==> src/rtl/interval_timer.sv <==
// Programmable interval timer: counts a selected number of 1 s ticks and pulses expired.
// Holds the base/extended/yellow interval parameters and divides the clock down to 1 Hz.
module interval_timer #(
  parameter int unsigned TICK_DIV = 100_000_000,
  parameter int unsigned DEF_BASE = 6,
  parameter int unsigned DEF_EXT  = 3,
  parameter int unsigned DEF_YEL  = 2
) (
  input  logic       clk,
  input  logic       reset_sync,
  input  logic       start_t,
  input  logic [1:0] interval,
  input  logic       prog_sync,
  input  logic [1:0] time_sel,
  input  logic [3:0] time_value,
  output logic       expired,
  output logic       tick_1hz,
  output logic [3:0] remaining
);

  localparam logic [26:0] PreMax = 27'(TICK_DIV - 1);

  typedef enum logic [1:0] {StIdle, StRun, StDone} state_e;

  state_e      st_q, st_d;
  logic [26:0] pre_q, pre_d;
  logic [3:0]  cnt_q, cnt_d;
  logic [3:0]  p_base_q, p_base_d;
  logic [3:0]  p_ext_q, p_ext_d;
  logic [3:0]  p_yel_q, p_yel_d;
  logic [3:0]  sel_val;
  logic [3:0]  load_val;
  logic        tick;

  assign tick      = (pre_q == PreMax);
  assign tick_1hz  = tick;
  assign expired   = (st_q == StDone);
  assign remaining = cnt_q;

  // Load uses the registered parameters, so a same-cycle write is not seen.
  always_comb begin
    unique case (interval)
      2'b01:   sel_val = p_ext_q;
      2'b10:   sel_val = p_yel_q;
      default: sel_val = p_base_q;
    endcase
    load_val = (sel_val == 4'd0) ? 4'd1 : sel_val;
  end

  always_comb begin
    pre_d = tick ? 27'd0 : pre_q + 27'd1;
    st_d  = st_q;
    cnt_d = cnt_q;

    if (start_t) begin
      // Restarting aligns the prescaler so the first second is a full one.
      pre_d = 27'd0;
      cnt_d = load_val;
      st_d  = StRun;
    end else begin
      unique case (st_q)
        StRun: begin
          if (tick) begin
            if (cnt_q == 4'd1) begin
              cnt_d = 4'd0;
              st_d  = StDone;
            end else begin
              cnt_d = cnt_q - 4'd1;
            end
          end
        end
        StDone: begin
          st_d = StIdle;
        end
        default: begin
          cnt_d = 4'd0;
          st_d  = StIdle;
        end
      endcase
    end
  end

  always_comb begin
    p_base_d = p_base_q;
    p_ext_d  = p_ext_q;
    p_yel_d  = p_yel_q;
    if (prog_sync) begin
      unique case (time_sel)
        2'b00:   p_base_d = time_value;
        2'b01:   p_ext_d  = time_value;
        2'b10:   p_yel_d  = time_value;
        default: ;
      endcase
    end
  end

  always_ff @(posedge clk) begin
    if (reset_sync) begin
      st_q     <= StIdle;
      pre_q    <= 27'd0;
      cnt_q    <= 4'd0;
      p_base_q <= 4'(DEF_BASE);
      p_ext_q  <= 4'(DEF_EXT);
      p_yel_q  <= 4'(DEF_YEL);
    end else begin
      st_q     <= st_d;
      pre_q    <= pre_d;
      cnt_q    <= cnt_d;
      p_base_q <= p_base_d;
      p_ext_q  <= p_ext_d;
      p_yel_q  <= p_yel_d;
    end
  end

endmodule

==> config.mk <==
export PLATFORM = asap7
export DESIGN_NAME = interval_timer
export DESIGN_NICKNAME = d
export VERILOG_FILES = /design/src/rtl/interval_timer.sv
export SDC_FILE = /design/constraint.sdc
export NUM_CORES = 1
export LEC_CHECK = 0
export BUFFER_PORTS_ARGS = -buffer_cell BUFx2_ASAP7_75t_R
export CAP_MARGIN = 40
export CORE_MARGIN = 0.75
export CORE_UTILIZATION = 45
export CORNER = TC
export CTS_CLUSTER_SIZE = 8
export DETAILED_ROUTE_END_ITERATION = 12
export GPL_TIMING_DRIVEN = 0
export PLACE_DENSITY = 0.68
export SLEW_MARGIN = 20
export SYNTH_ARGS = -nofsm -noshare
export SYNTH_HDL_FRONTEND = slang
export SYNTH_SLANG_ARGS = --single-unit
==> constraint.sdc <==
# times in ps, capacitances in fF
create_clock -name clk -period 492 [get_ports clk]
set_clock_uncertainty 5 [all_clocks]
set_input_delay 49.2 -clock clk [delete_from_list [all_inputs] [get_ports clk]]
set_output_delay 49.2 -clock clk [all_outputs]
set_load 2 [all_outputs]
==> results of run 1 <==
worst max-delay path, cell delays in order, from the launching register on:
cell      delay (ps)
DFFHQNx1          74
OR5x1             45
BUFx3             27
NOR2x1            17
AND5x1            45
BUFx6f            23
BUFx2             23
kinds of logic after synthesis:
group / after synthesis / share of synthesized area
xor+xnor: 8 / 0.0385
simple gates: 119 / 0.339
compound gates: 47 / 0.167
buf+inv: 32 / 0.0621
flops: 45 / 0.394
power groups by stage:
stage                     Combinational (mW)  Clock (mW)  Sequential (mW)
after floorplan                       0.0169           0            0.117
after global placement                0.0216           0            0.118
after detailed placement              0.0218           0            0.118
after CTS                             0.0219      0.0902            0.113
after global routing                  0.0229      0.0929            0.113
final                                 0.0218      0.0893            0.113
metrics by stage:
stage | hold slack (ps) | cells | total power [mW] | utilization | worst slack (ps)
2_1_floorplan | 55.1 | 251 | 0.134 | - | 179
3_3_place_gp | 61.0 | 329 | 0.139 | 0.505 | 166
3_5_place_dp | 60.9 | 329 | 0.140 | 0.505 | 166
4_1_cts | 13.2 | 337 | 0.225 | 0.523 | 126
5_1_grt | 11.7 | 337 | 0.229 | 0.523 | 117
6_report | 14.7 | 337 | 0.224 | 0.523 | 127
routing by layer:
layer | vias up | part of all wire | GRT usage
M7 | - | 0 | 0
M6 | 0 | 0 | 0
M5 | 0 | 0.024 | 0.0182
M4 | 14 | 0.038 | 0.0150
M3 | 77 | 0.48 | 0.127
M2 | 1235 | 0.46 | 0.165
M1 | 939 | - | -
registers in the layout, summed over array words and instances, names as in the netlist:
name and cells:
remaining 4, p_base_q 4, p_yel_q 4, pre_q 27, p_ext_q 4, st_q 2
layout make-up:
class / instances / share of cell area
Sequential cell: 45 / 0.349
Multi-Input combinational cell: 174 / 0.482
Buffer: 13 / 0.0329
Timing Repair Buffer: 16 / 0.0310
Tap cell: 62 / 0.0481
Inverter: 19 / 0.0221
Clock buffer: 8 / 0.0349
Yosys cell counts:
library cell and number:
DFFHQNx1 45, NAND2x1 23, OR3x1 23, AND3x1 20
INVx1 19, OA211x2 16, OAI21x1 14, OR2x2 11
AND2x2 10, OR4x1 10, BUFx2 7, AO21x1 6
AND4x1 5, AND5x1 5, XOR2x2 5, NOR2x1 4
AO32x1 3, AOI211x1 3, BUFx6f 3, NOR3x1 3
OA21x2 3, XNOR2x2 3, AND3x2 2, BUFx3 2
OR5x1 2, BUFx4f 1, NOR3x2 1, OA31x2 1
OAI22x1 1
path summary, 6_finish.rpt:
check,to,depth (start not counted),slack (ps)
min,remaining[1],2,15
max,tick_1hz,6,127
max reg2reg,pre_q[20],7,162
min reg2reg,pre_q[4],2,60
==> results, run 1 <==
- Cell internal power was estimated by the tool at 0.174 mW.
- The share of total power dissipated in combinational logic is 0.098.
- The height of the die is 10.1 um.
- The data arrival time at the worst-slack endpoint is 311 ps.
- The max capacitance violation total is 0.
- The wire length on M4 is 20 um.
- The routed length per placed instance is 1.58 um.
- The average size of a mapped cell is 0.133 um^2.
- The TritonCTS buffer count is 5.
- The final net count is 286.
- The number of clock sinks is 45.
- The clock tree from TritonCTS is done.
- Along the worst path, the maximum fanout reaches 8.
- The number of port buffers is 16.
- The area occupied by multi-input gates is 18.1 um^2.
- The startpoint class of the critical path is a flip-flop.
- The startpoint of the worst register-to-register path is pre_q[3].
- The H-tree was split into 2 levels.
- VDD sags by at most 1.45 mV.
- Buffers inserted to repair hold after CTS numbered 0.
- The startpoint of the worst hold path is reset_sync.
- The number of flip-flops and latches in the synthesized netlist is 45.
- The relative max-transition margin is 0.813.
- The power per cell area is 5950 nW/um^2.
- The via count is 2265.
- The cell type contributing the most total cell area after synthesis is DFFHQNx1.
- The cell area that synthesis handed to floorplanning was 33.3 um^2.
- Fill cells in the final layout number 407.
- The total count of hold-check failures in the final report is 0.
- The clock-pin transition on the worst setup and hold timing paths is 43 ps.
- After floorplanning, the core was divided into 31 placement rows.
- The share of Yosys cell area claimed by the top area cell type is 0.394.
- The final standard cell area without fillers is 37.6 um^2.
- The sequential standard cell area is 13.1 um^2.
- The die covers 102 um^2.
- Detailed placement finished with a half-perimeter wire length of 386 um.
- Setup repair after global routing left no endpoint under its margin.
- The switching power is 0.0501 mW.
- The commonest non-fill, non-tap cell in the layout is DFFHQNx1.
- Dividing the final minimum period by the clock period gives 0.741.
- After routing, the total negative slack on setup checks comes to 0 ps.
- Entering global routing, the biggest net connects 15 pins.
- Ranked by total cell area, the synthesized netlist is headed by DFFHQNx1 39%, NAND2x1 6.0%, OR3x1 6.0%, OA211x2 5.6%, AND3x1 5.2%.
- After floorplanning, the core was sized to cover 71.9 um^2.
- The aggregate routed wire length is 532 um.
- The number of nets with antenna violations after detailed routing is 0.
- In the routed design, unresolved DRC markers number 0.
- The clock passes through at most 2 buffers.
- The number of antenna repair diodes is 0.
- Setup violations remaining at the end of the flow were counted as 0.
- Before antenna repair, the detailed router went through 4 iterations.
- For this run, the number of Yosys warnings is 1.
- At the later pin of the worst-skew pair, clock insertion delay measures 57 ps.
- In the final routing, the length of wire on M2 measures 243 um.
- Buffers added to address setup during post-CTS repair amount to 0.
- Using the TritonRoute via totals, the vias-per-cell ratio works out to 6.72.
- The via count of the first global-routing pass came to 2127.
- The switching share of total power is 0.224.
- The placement-stage cell area is 36.3 um^2.
- At the end of routability-driven placement, the weighted congestion stood at 0.544.
- After the first detailed-routing iteration, the DRC count stood at 22.
- The post-synthesis sequential area ratio is 0.394.
- The library cells used most frequently in the layout, excluding fill and tap cells, are 45 x DFFHQNx1, 29 x BUFx2, 23 x OR3x1, 23 x NAND2x1, 20 x AND3x1.
- Of the total power, registers draw 0.504.
- The number of nets handed over by synthesis was 263.
- For this design the static power due to leakage is 33.6 nW.
- Measured along the x axis, the die boundary spans 10.1 um.
- STA classifies the critical path endpoint as an output pin.
- The critical path start-end classification is reg -> out.
- Relative to the synthesized area, the layout overhead comes to 12.9%.
- The overall global routing resource usage is 0.0669.
- The number of slew-limit violations in the final report is 0.
- The launch point of the critical path is pre_q[0].
- The highest achievable clock rate is 2.74 GHz.
- The root buffer cell is BUFx2.
- The top-level port count is 18.
- After technology mapping, the gate count stands at 251.
- The initial utilization of the core area, before any placement, comes to 0.464.
- The first global-routing pass estimated 891 um of wire.
- The number of gates resized after CTS was 0.
- Of the total power, the clock network draws 0.399.
- The M3 routed wirelength is 253 um.
- Of the cells placed in the final design, the portion with a size suffix greater than 1 is 0.324.
- The run finished with clean final reports.
- The transition time of the tightest slew-check pin is 59.8 ps.
- The shortest period the worst path allows is 365 ps.
- The min-delay analysis places its worst path in the category in -> reg.
- The leftover overflow at the end of global routing is 0.
- The number of distinct library cell variants in the gate-level netlist after synthesis is 29.
- The worst endpoint required time is 438 ps.
No activity file was read; power rests on OpenSTA's default activity.
==> inputs of run 2 (changes only) <==
==> constraint.sdc (replaced) <==
# times in ps, capacitances in fF
create_clock -name clk -period 360 [get_ports clk]
set_clock_uncertainty 5 [all_clocks]
set_input_delay 36 -clock clk [delete_from_list [all_inputs] [get_ports clk]]
set_output_delay 36 -clock clk [all_outputs]
set_load 2 [all_outputs]
==> run 2 against run 1 <==
- setup slack worse by 120 ps
- critical path depth unchanged
- count of clock-buffer cells in the layout unchanged
- worst hold slack worse by 13 ps
- sequential cell count unchanged
- design area up 1.4%
- first-iteration DRC count up 59%
- largest cell class unchanged
==> results, run 2 (synthesized netlist as in run 1, its figures left out) <==
- The relative max-transition margin was 0.814 (was 0.813).
- The number of buffer and inverter stages on the critical path is 3 (unchanged).
- The first-pass GRT wire length is 891 um (unchanged).
- The data arrival time at the worst-slack endpoint is 310 ps (was 311 ps).
- The global-route M3 utilization is 0.127 (unchanged).
- The cell with the biggest individual delay on the critical path is DFFHQNx1 (unchanged).
- The height of the die is 10.1 um (unchanged).
- The power per cell area came to 8030 nW/um^2 (was 5950 nW/um^2).
- The number of port buffers was 16 (unchanged).
- The overall global routing resource usage is 0.0669 (unchanged).
- Of the available clock period, the critical path in the final layout requires 0.976.
- The clock-pin transition on the worst setup and hold timing paths came to 42 ps (was 43 ps).
- The initial cell density of the core was 0.464 (unchanged).
- Run status: completed (unchanged).
- The count of H-tree levels built during CTS is 2 (unchanged).
- The worst stage delay on the critical path came to 74 ps (about the same).
- The M2 global-route usage is 0.165 (unchanged).
- The fraction of layout cells with a size suffix above 1 came to 0.338 (was 0.324).
- Commonest non-fill, non-tap cells in the layout: 45 x DFFHQNx1, 33 x BUFx2, 23 x OR3x1, 23 x NAND2x1, 20 x AND3x1 (was 45 x DFFHQNx1, 29 x BUFx2, 23 x OR3x1, 23 x NAND2x1, 20 x AND3x1).
- The ratio of routed vias to standard cells is 6.70 (was 6.72).
- The most crowded layer after global routing is M2 (unchanged).
- The setup slack of the critical path after layout is 8.56 ps (was 127 ps).
- The clock tree from TritonCTS is done (unchanged).
- The HPWL after detailed placement is 386 um (unchanged).
- The top-level port count was 18 (unchanged).
- The violation count after the first detailed-route iteration is 35 (was 22).
- The gate family responsible for the most delay along the worst path was simple AND/OR/NAND/NOR gates (unchanged).
- The path class of the lowest-slack min-delay path is in -> reg (unchanged).
- The final standard cell area without fillers is 38.1 um^2 (was 37.6 um^2).
- The die outline area was 102 um^2 (unchanged).
- The worst endpoint required time was 319 ps (was 438 ps).
- The global placer's final weighted congestion is 0.544 (unchanged).
- The aggregate routed wire length is 538 um (was 532 um).
- The endpoint type of the worst setup path is an output pin (unchanged).
- The count of unresolved DRC violations after routing is 0 (unchanged).
- The worst voltage drop across the vdd grid was 1.99 mV (was 1.45 mV).
- The area of the core region is 71.9 um^2 (unchanged).
- The leftover overflow at the end of global routing is 0 (unchanged).
- The max capacitance violation total was 0 (unchanged).
- The number of clock sinks is 45 (unchanged).
- The placement-stage cell area is 36.3 um^2 (unchanged).
- The number of nets with antenna violations after detailed routing is 0 (unchanged).
- Counting I/O delays and the setup requirement, the final critical path takes 351 ps.
- The TritonCTS buffer count is 5 (unchanged).
- The static power due to leakage is 34.5 nW (was 33.6 nW).
- The total negative setup slack came to 0 ps (unchanged).
- The startpoint class of the critical path is a flip-flop (unchanged).
- The number of buffers on the longest clock path came to 2 (unchanged).
- The library cell appearing most often on the critical path is BUFx6f.
- The chip width is 10.1 um (unchanged).
- The via count is 2299 (was 2265).
- The routed length per placed instance is 1.57 um (was 1.58 um).
- The total setup violations reported at the end of the flow came to 0 (unchanged).
- The post-placement setup slack is 33.7 ps (was 166 ps).
- The register name with the most flops is pre_q (unchanged).
- The M4 routing resource usage after global routing was 0.0150 (unchanged).
- The via count of the first global-routing pass is 2127 (unchanged).
- The commonest non-fill, non-tap cell in the layout is DFFHQNx1 (unchanged).
- Cell breakdown of the critical path: OR5x1, BUFx6f, NOR2x1, AND5x1, BUFx6f, BUFx2 (was OR5x1, BUFx3, NOR2x1, AND5x1, BUFx6f, BUFx2).
- The clock insertion delay at the later pin of the skew report is 56 ps (was 57 ps).
- The total count of hold-check failures in the final report came to 0 (unchanged).
- The synthesis-to-finish area growth is 14.4% (was 12.9%).
- The root buffer cell is BUFx2 (unchanged).
- The flip-flop count of the largest register after layout came to 27 (unchanged).
- The peak fanout along the critical path is 8 (unchanged).
- The row count is 31 (unchanged).
- The critical path start-end classification is reg -> out (unchanged).
- The first-pass detailed-route iteration total is 3 (was 4).
- Derived from the worst setup path, the maximum achievable clock frequency is 2.85 GHz.
- The final net count is 292 (was 286).
- The maximum number of pins on one net before global-route repair was 15 (unchanged).
- The transition time of the tightest slew-check pin came to 59.7 ps (was 59.8 ps).
- The number of antenna repair diodes is 0 (unchanged).
- The number of slew-limit violations in the final report is 0 (unchanged).
run 2: final cells by class:
| type | instances | area [um^2] |
|---|---|---|
| plain buffers | 13 | 1.30 |
| clock buffers | 8 | 1.31 |
| fillers | 406 | 33.7 |
| inverters | 19 | 0.831 |
| multi-input cells | 174 | 18.1 |
| flip-flops and latches | 45 | 13.1 |
| well taps | 62 | 1.81 |
| repair buffers | 22 | 1.63 |
run 2: what timing repair did:
action | in CTS | in global routing
setup buffers | 0 | 2
gates resized for setup | 0 | 1
hold buffers | 0 | 4
endpoints found under the hold margin | 0 | 7
setup endpoints to repair | 0 | 1
run 2: worst reg2reg max path: stages (launching register included):
cell and delay, ps:
DFFHQNx1 74, OR5x1 56, BUFx6f 24, NOR2x1 17, AND5x1 45, BUFx6f 19
BUFx3 18, NOR3x2 22, BUFx3 38, AND2x2 26
run 2: worst paths after layout:
| kind | depth (start not counted) | end | slack (ps) | startpoint |
|---|---|---|---|---|
| worst max-delay path | 6 | tick_1hz | 9 | pre_q[0] |
| worst min-delay path | 2 | remaining[1] | 2 | reset_sync |
| worst max register to register | 9 | pre_q[10] | 20 | pre_q[0] |
| worst min register to register | 2 | pre_q[4] | 59 | pre_q[4] |
run 2: per-layer routing:
layer	part of all wire	wire length, um	vias up
M1	-	-	951
M7	0	0	-
M3	0.47	253	69
M5	0.022	12	0
M6	0	0	0
M2	0.47	251	1265
M4	0.037	20	14
run 2: metrics by stage:
stage | utilization | hold slack (ps) | total power, mW | instances
2_1_floorplan | - | 41.9 | 0.184 | 251
3_3_place_gp | 0.505 | 61.0 | 0.191 | 329
3_5_place_dp | 0.505 | 60.9 | 0.191 | 329
4_1_cts | 0.523 | 0.00766 | 0.307 | 337
5_1_grt | 0.531 | 0.543 | 0.313 | 343
6_report | 0.531 | 1.78 | 0.306 | 343
run 2: where the power goes:
part	internal [mW]	switching [mW]	total, mW
Combinational	0.0156	0.0149	0.0305
Clock	0.0718	0.0499	0.122
Sequential	0.151	0.00347	0.154
==> inputs of run 3 (changes only) <==
--- a/config.mk
+++ b/config.mk
@@ -8,12 +8,12 @@
 export BUFFER_PORTS_ARGS = -buffer_cell BUFx2_ASAP7_75t_R
 export CAP_MARGIN = 40
 export CORE_MARGIN = 0.75
-export CORE_UTILIZATION = 45
+export CORE_UTILIZATION = 30
 export CORNER = TC
 export CTS_CLUSTER_SIZE = 8
 export DETAILED_ROUTE_END_ITERATION = 12
 export GPL_TIMING_DRIVEN = 0
-export PLACE_DENSITY = 0.68
+export PLACE_DENSITY = 0.59
 export SLEW_MARGIN = 20
 export SYNTH_ARGS = -nofsm -noshare
 export SYNTH_HDL_FRONTEND = slang
==> run 3 against run 2 <==
- non-clock buffer count grew 2
- combinational power grew 3%
- clock power shrank 38%
- critical endpoint unchanged
- cell count grew 4.4%
- highest routed layer unchanged
==> results, run 3 (synthesized netlist as in run 1, its figures left out) <==
- The post-placement cell count is 343 (was 329).
- The clock tree from TritonCTS was done (unchanged).
- The overall global routing resource usage came to 0.0484 (was 0.0669).
- The relative max-transition margin came to 0.819 (was 0.814).
- The number of antenna repair diodes is 0 (unchanged).
- The height of the die came to 12.0 um (was 10.1 um).
- The worst stage delay on the critical path is 79 ps (was 74 ps).
- The first-pass GRT wire length is 939 um (was 891 um).
- The root buffer cell is BUFx2 (unchanged).
- The ratio of routed vias to standard cells was 6.30 (was 6.70).
- The synthesis-to-finish area growth came to 14.2% (was 14.4%).
- The final clock period utilization by the worst path is 0.964 (was 0.976).
- The max capacitance violation total is 0 (unchanged).
- The static power due to leakage was 33.8 nW (was 34.5 nW).
- The chip width is 12.0 um (was 10.1 um).
- The routed length per placed instance is 1.56 um (was 1.57 um).
- The cell with the biggest individual delay on the critical path was DFFHQNx1 (unchanged).
- The post-placement setup slack is 33.2 ps (was 33.7 ps).
- The critical path start-end classification is reg -> out (unchanged).
- The via count is 2256 (was 2299).
- The routed length on M2 was 264 um (was 251 um).
- The register name with the most flops is pre_q (unchanged).
- Run status: completed (unchanged).
- Cell breakdown of the critical path: AND4x1, AND5x1, AND5x1, BUFx6f, BUFx2 (was OR5x1, BUFx6f, NOR2x1, AND5x1, BUFx6f, BUFx2).
- The number of buffers on the longest clock path is 2 (unchanged).
- The fraction of layout cells with a size suffix above 1 came to 0.340 (was 0.338).
- The total negative setup slack is 0 ps (unchanged).
- Commonest non-fill, non-tap cells in the layout: 45 x DFFHQNx1, 31 x BUFx2, 23 x OR3x1, 23 x NAND2x1, 20 x AND3x1 (was 45 x DFFHQNx1, 33 x BUFx2, 23 x OR3x1, 23 x NAND2x1, 20 x AND3x1).
- The count of H-tree levels built during CTS was 2 (unchanged).
- The total setup violations reported at the end of the flow is 0 (unchanged).
- The global placer's final weighted congestion came to 0.513 (was 0.544).
- The TritonCTS buffer count is 5 (unchanged).
- The data arrival time at the worst-slack endpoint is 306 ps (was 310 ps).
- The number of buffer and inverter stages on the critical path is 2 (was 3).
- The leftover overflow at the end of global routing is 0 (unchanged).
- The clock-pin transition on the worst setup and hold timing paths is 42 ps (about the same).
- The gate family responsible for the most delay along the worst path is simple AND/OR/NAND/NOR gates (unchanged).
- The number of clock sinks is 45 (unchanged).
- The HPWL after detailed placement is 402 um (was 386 um).
- The endpoint type of the worst setup path is an output pin (unchanged).
- The highest achievable clock rate is 2.88 GHz (was 2.85 GHz).
- The transition time of the tightest slew-check pin is 57.8 ps (was 59.7 ps).
- The die outline area is 145 um^2 (was 102 um^2).
- The total count of hold-check failures in the final report was 0 (unchanged).
- The violation count after the first detailed-route iteration was 41 (was 35).
- The number of slew-limit violations in the final report is 0 (unchanged).
- The wire length on M4 came to 26 um (was 20 um).
- The flip-flop count of the largest register after layout came to 27 (unchanged).
- The final core utilization was 0.352 (was 0.531).
- The initial cell density of the core is 0.309 (was 0.464).
- The row count is 38 (was 31).
- The startpoint class of the critical path is a flip-flop (unchanged).
- The aggregate routed wire length is 557 um (was 538 um).
- The peak fanout along the critical path came to 6 (was 8).
- The via count of the first global-routing pass is 2101 (was 2127).
- The power per cell area is 6850 nW/um^2 (was 8030 nW/um^2).
- The setup slack of the critical path after layout came to 13.1 ps (was 8.56 ps).
- The final net count is 294 (was 292).
- Setup repair after global routing left no endpoint under its margin.
- The worst voltage drop across the vdd grid is 2.90 mV (was 1.99 mV).
- The maximum number of pins on one net before global-route repair is 14 (was 15).
- The shortest period the worst path allows is 347 ps (was 351 ps).
- The number of port buffers is 16 (unchanged).
- The number of nets with antenna violations after detailed routing is 0 (unchanged).
- The area of the core region is 108 um^2 (was 71.9 um^2).
- The top-level port count came to 18 (unchanged).
- The M3 routed wirelength is 253 um (unchanged).
- The commonest non-fill, non-tap cell in the layout is DFFHQNx1 (unchanged).
- The first-pass detailed-route iteration total is 3 (unchanged).
- The library cell appearing most often on the critical path is AND5x1 (was BUFx6f).
- The top routing layer in use is M5 (unchanged).
- The final instance count without filler cells is 358 (was 343).
- The path class of the lowest-slack min-delay path is in -> reg (unchanged).
- The worst endpoint required time came to 319 ps (about the same).
- The count of unresolved DRC violations after routing is 0 (unchanged).
- The clock insertion delay at the later pin of the skew report came to 57 ps (was 56 ps).
## run 3: cell count changes in the layout (fill, tap and decap cells not counted), sizes merged
cell | previous run | this run
INV | 19 | 20
## run 3: final timing paths
check | startpoint | endpoint | slack [ps] | depth (start not counted)
max | pre_q[10] | tick_1hz | 13 | 5
max reg2reg | pre_q[2] | pre_q[23] | 36 | 7
min | reset_sync | remaining[1] | 2 | 2
min reg2reg | pre_q[7] | pre_q[7] | 60 | 2
## run 3: layer usage
metal | up-vias | GRT usage
M1 | 954 | -
M6 | 0 | 0
M7 | - | 0
M5 | 0 | 0.0141
M2 | 1215 | 0.116
M4 | 18 | 0.0160
M3 | 69 | 0.0907
## run 3: worst reg2reg max path, delay by kind of cell (launching register included)
family	cells	stage delay [ps]
compound gates	2	41
buf+inv	2	54
flops	1	65
simple gates	3	146
## run 3: what timing repair did
item	in CTS	in global routing
endpoints found under the hold margin	0	7
gates resized for setup	0	1
setup buffers	0	5
hold buffers	0	3
endpoints found under the setup margin	0	1
## run 3: layout make-up
| type | instances | area (um^2) |
|---|---|---|
| buffer | 13 | 1.30 |
| clock buffer | 6 | 0.569 |
| clock inverter | 1 | 0.0729 |
| fill | 515 | 70.0 |
| inverter | 19 | 0.831 |
| multi-input combinational | 174 | 18.1 |
| sequential | 45 | 13.1 |
| tap | 76 | 2.22 |
| timing repair buffer | 24 | 1.82 |
## run 3: through the flow
step                      power (mW)  area, um^2  hold WS [ps]
after floorplan                0.184        33.3          41.9
after global placement         0.191        36.7          60.9
after detailed placement       0.191        36.7          60.4
after CTS                      0.262        37.4        0.0377
after global routing           0.269        38.1         0.798
final                          0.261        38.1          2.17
## run 3: report_power, final
part	internal (mW)	total (mW)	switching, mW
Sequential	0.151	0.154	0.00324
Clock	0.0270	0.0755	0.0485
Combinational	0.0161	0.0314	0.0153
Total	0.194	0.261	0.0670
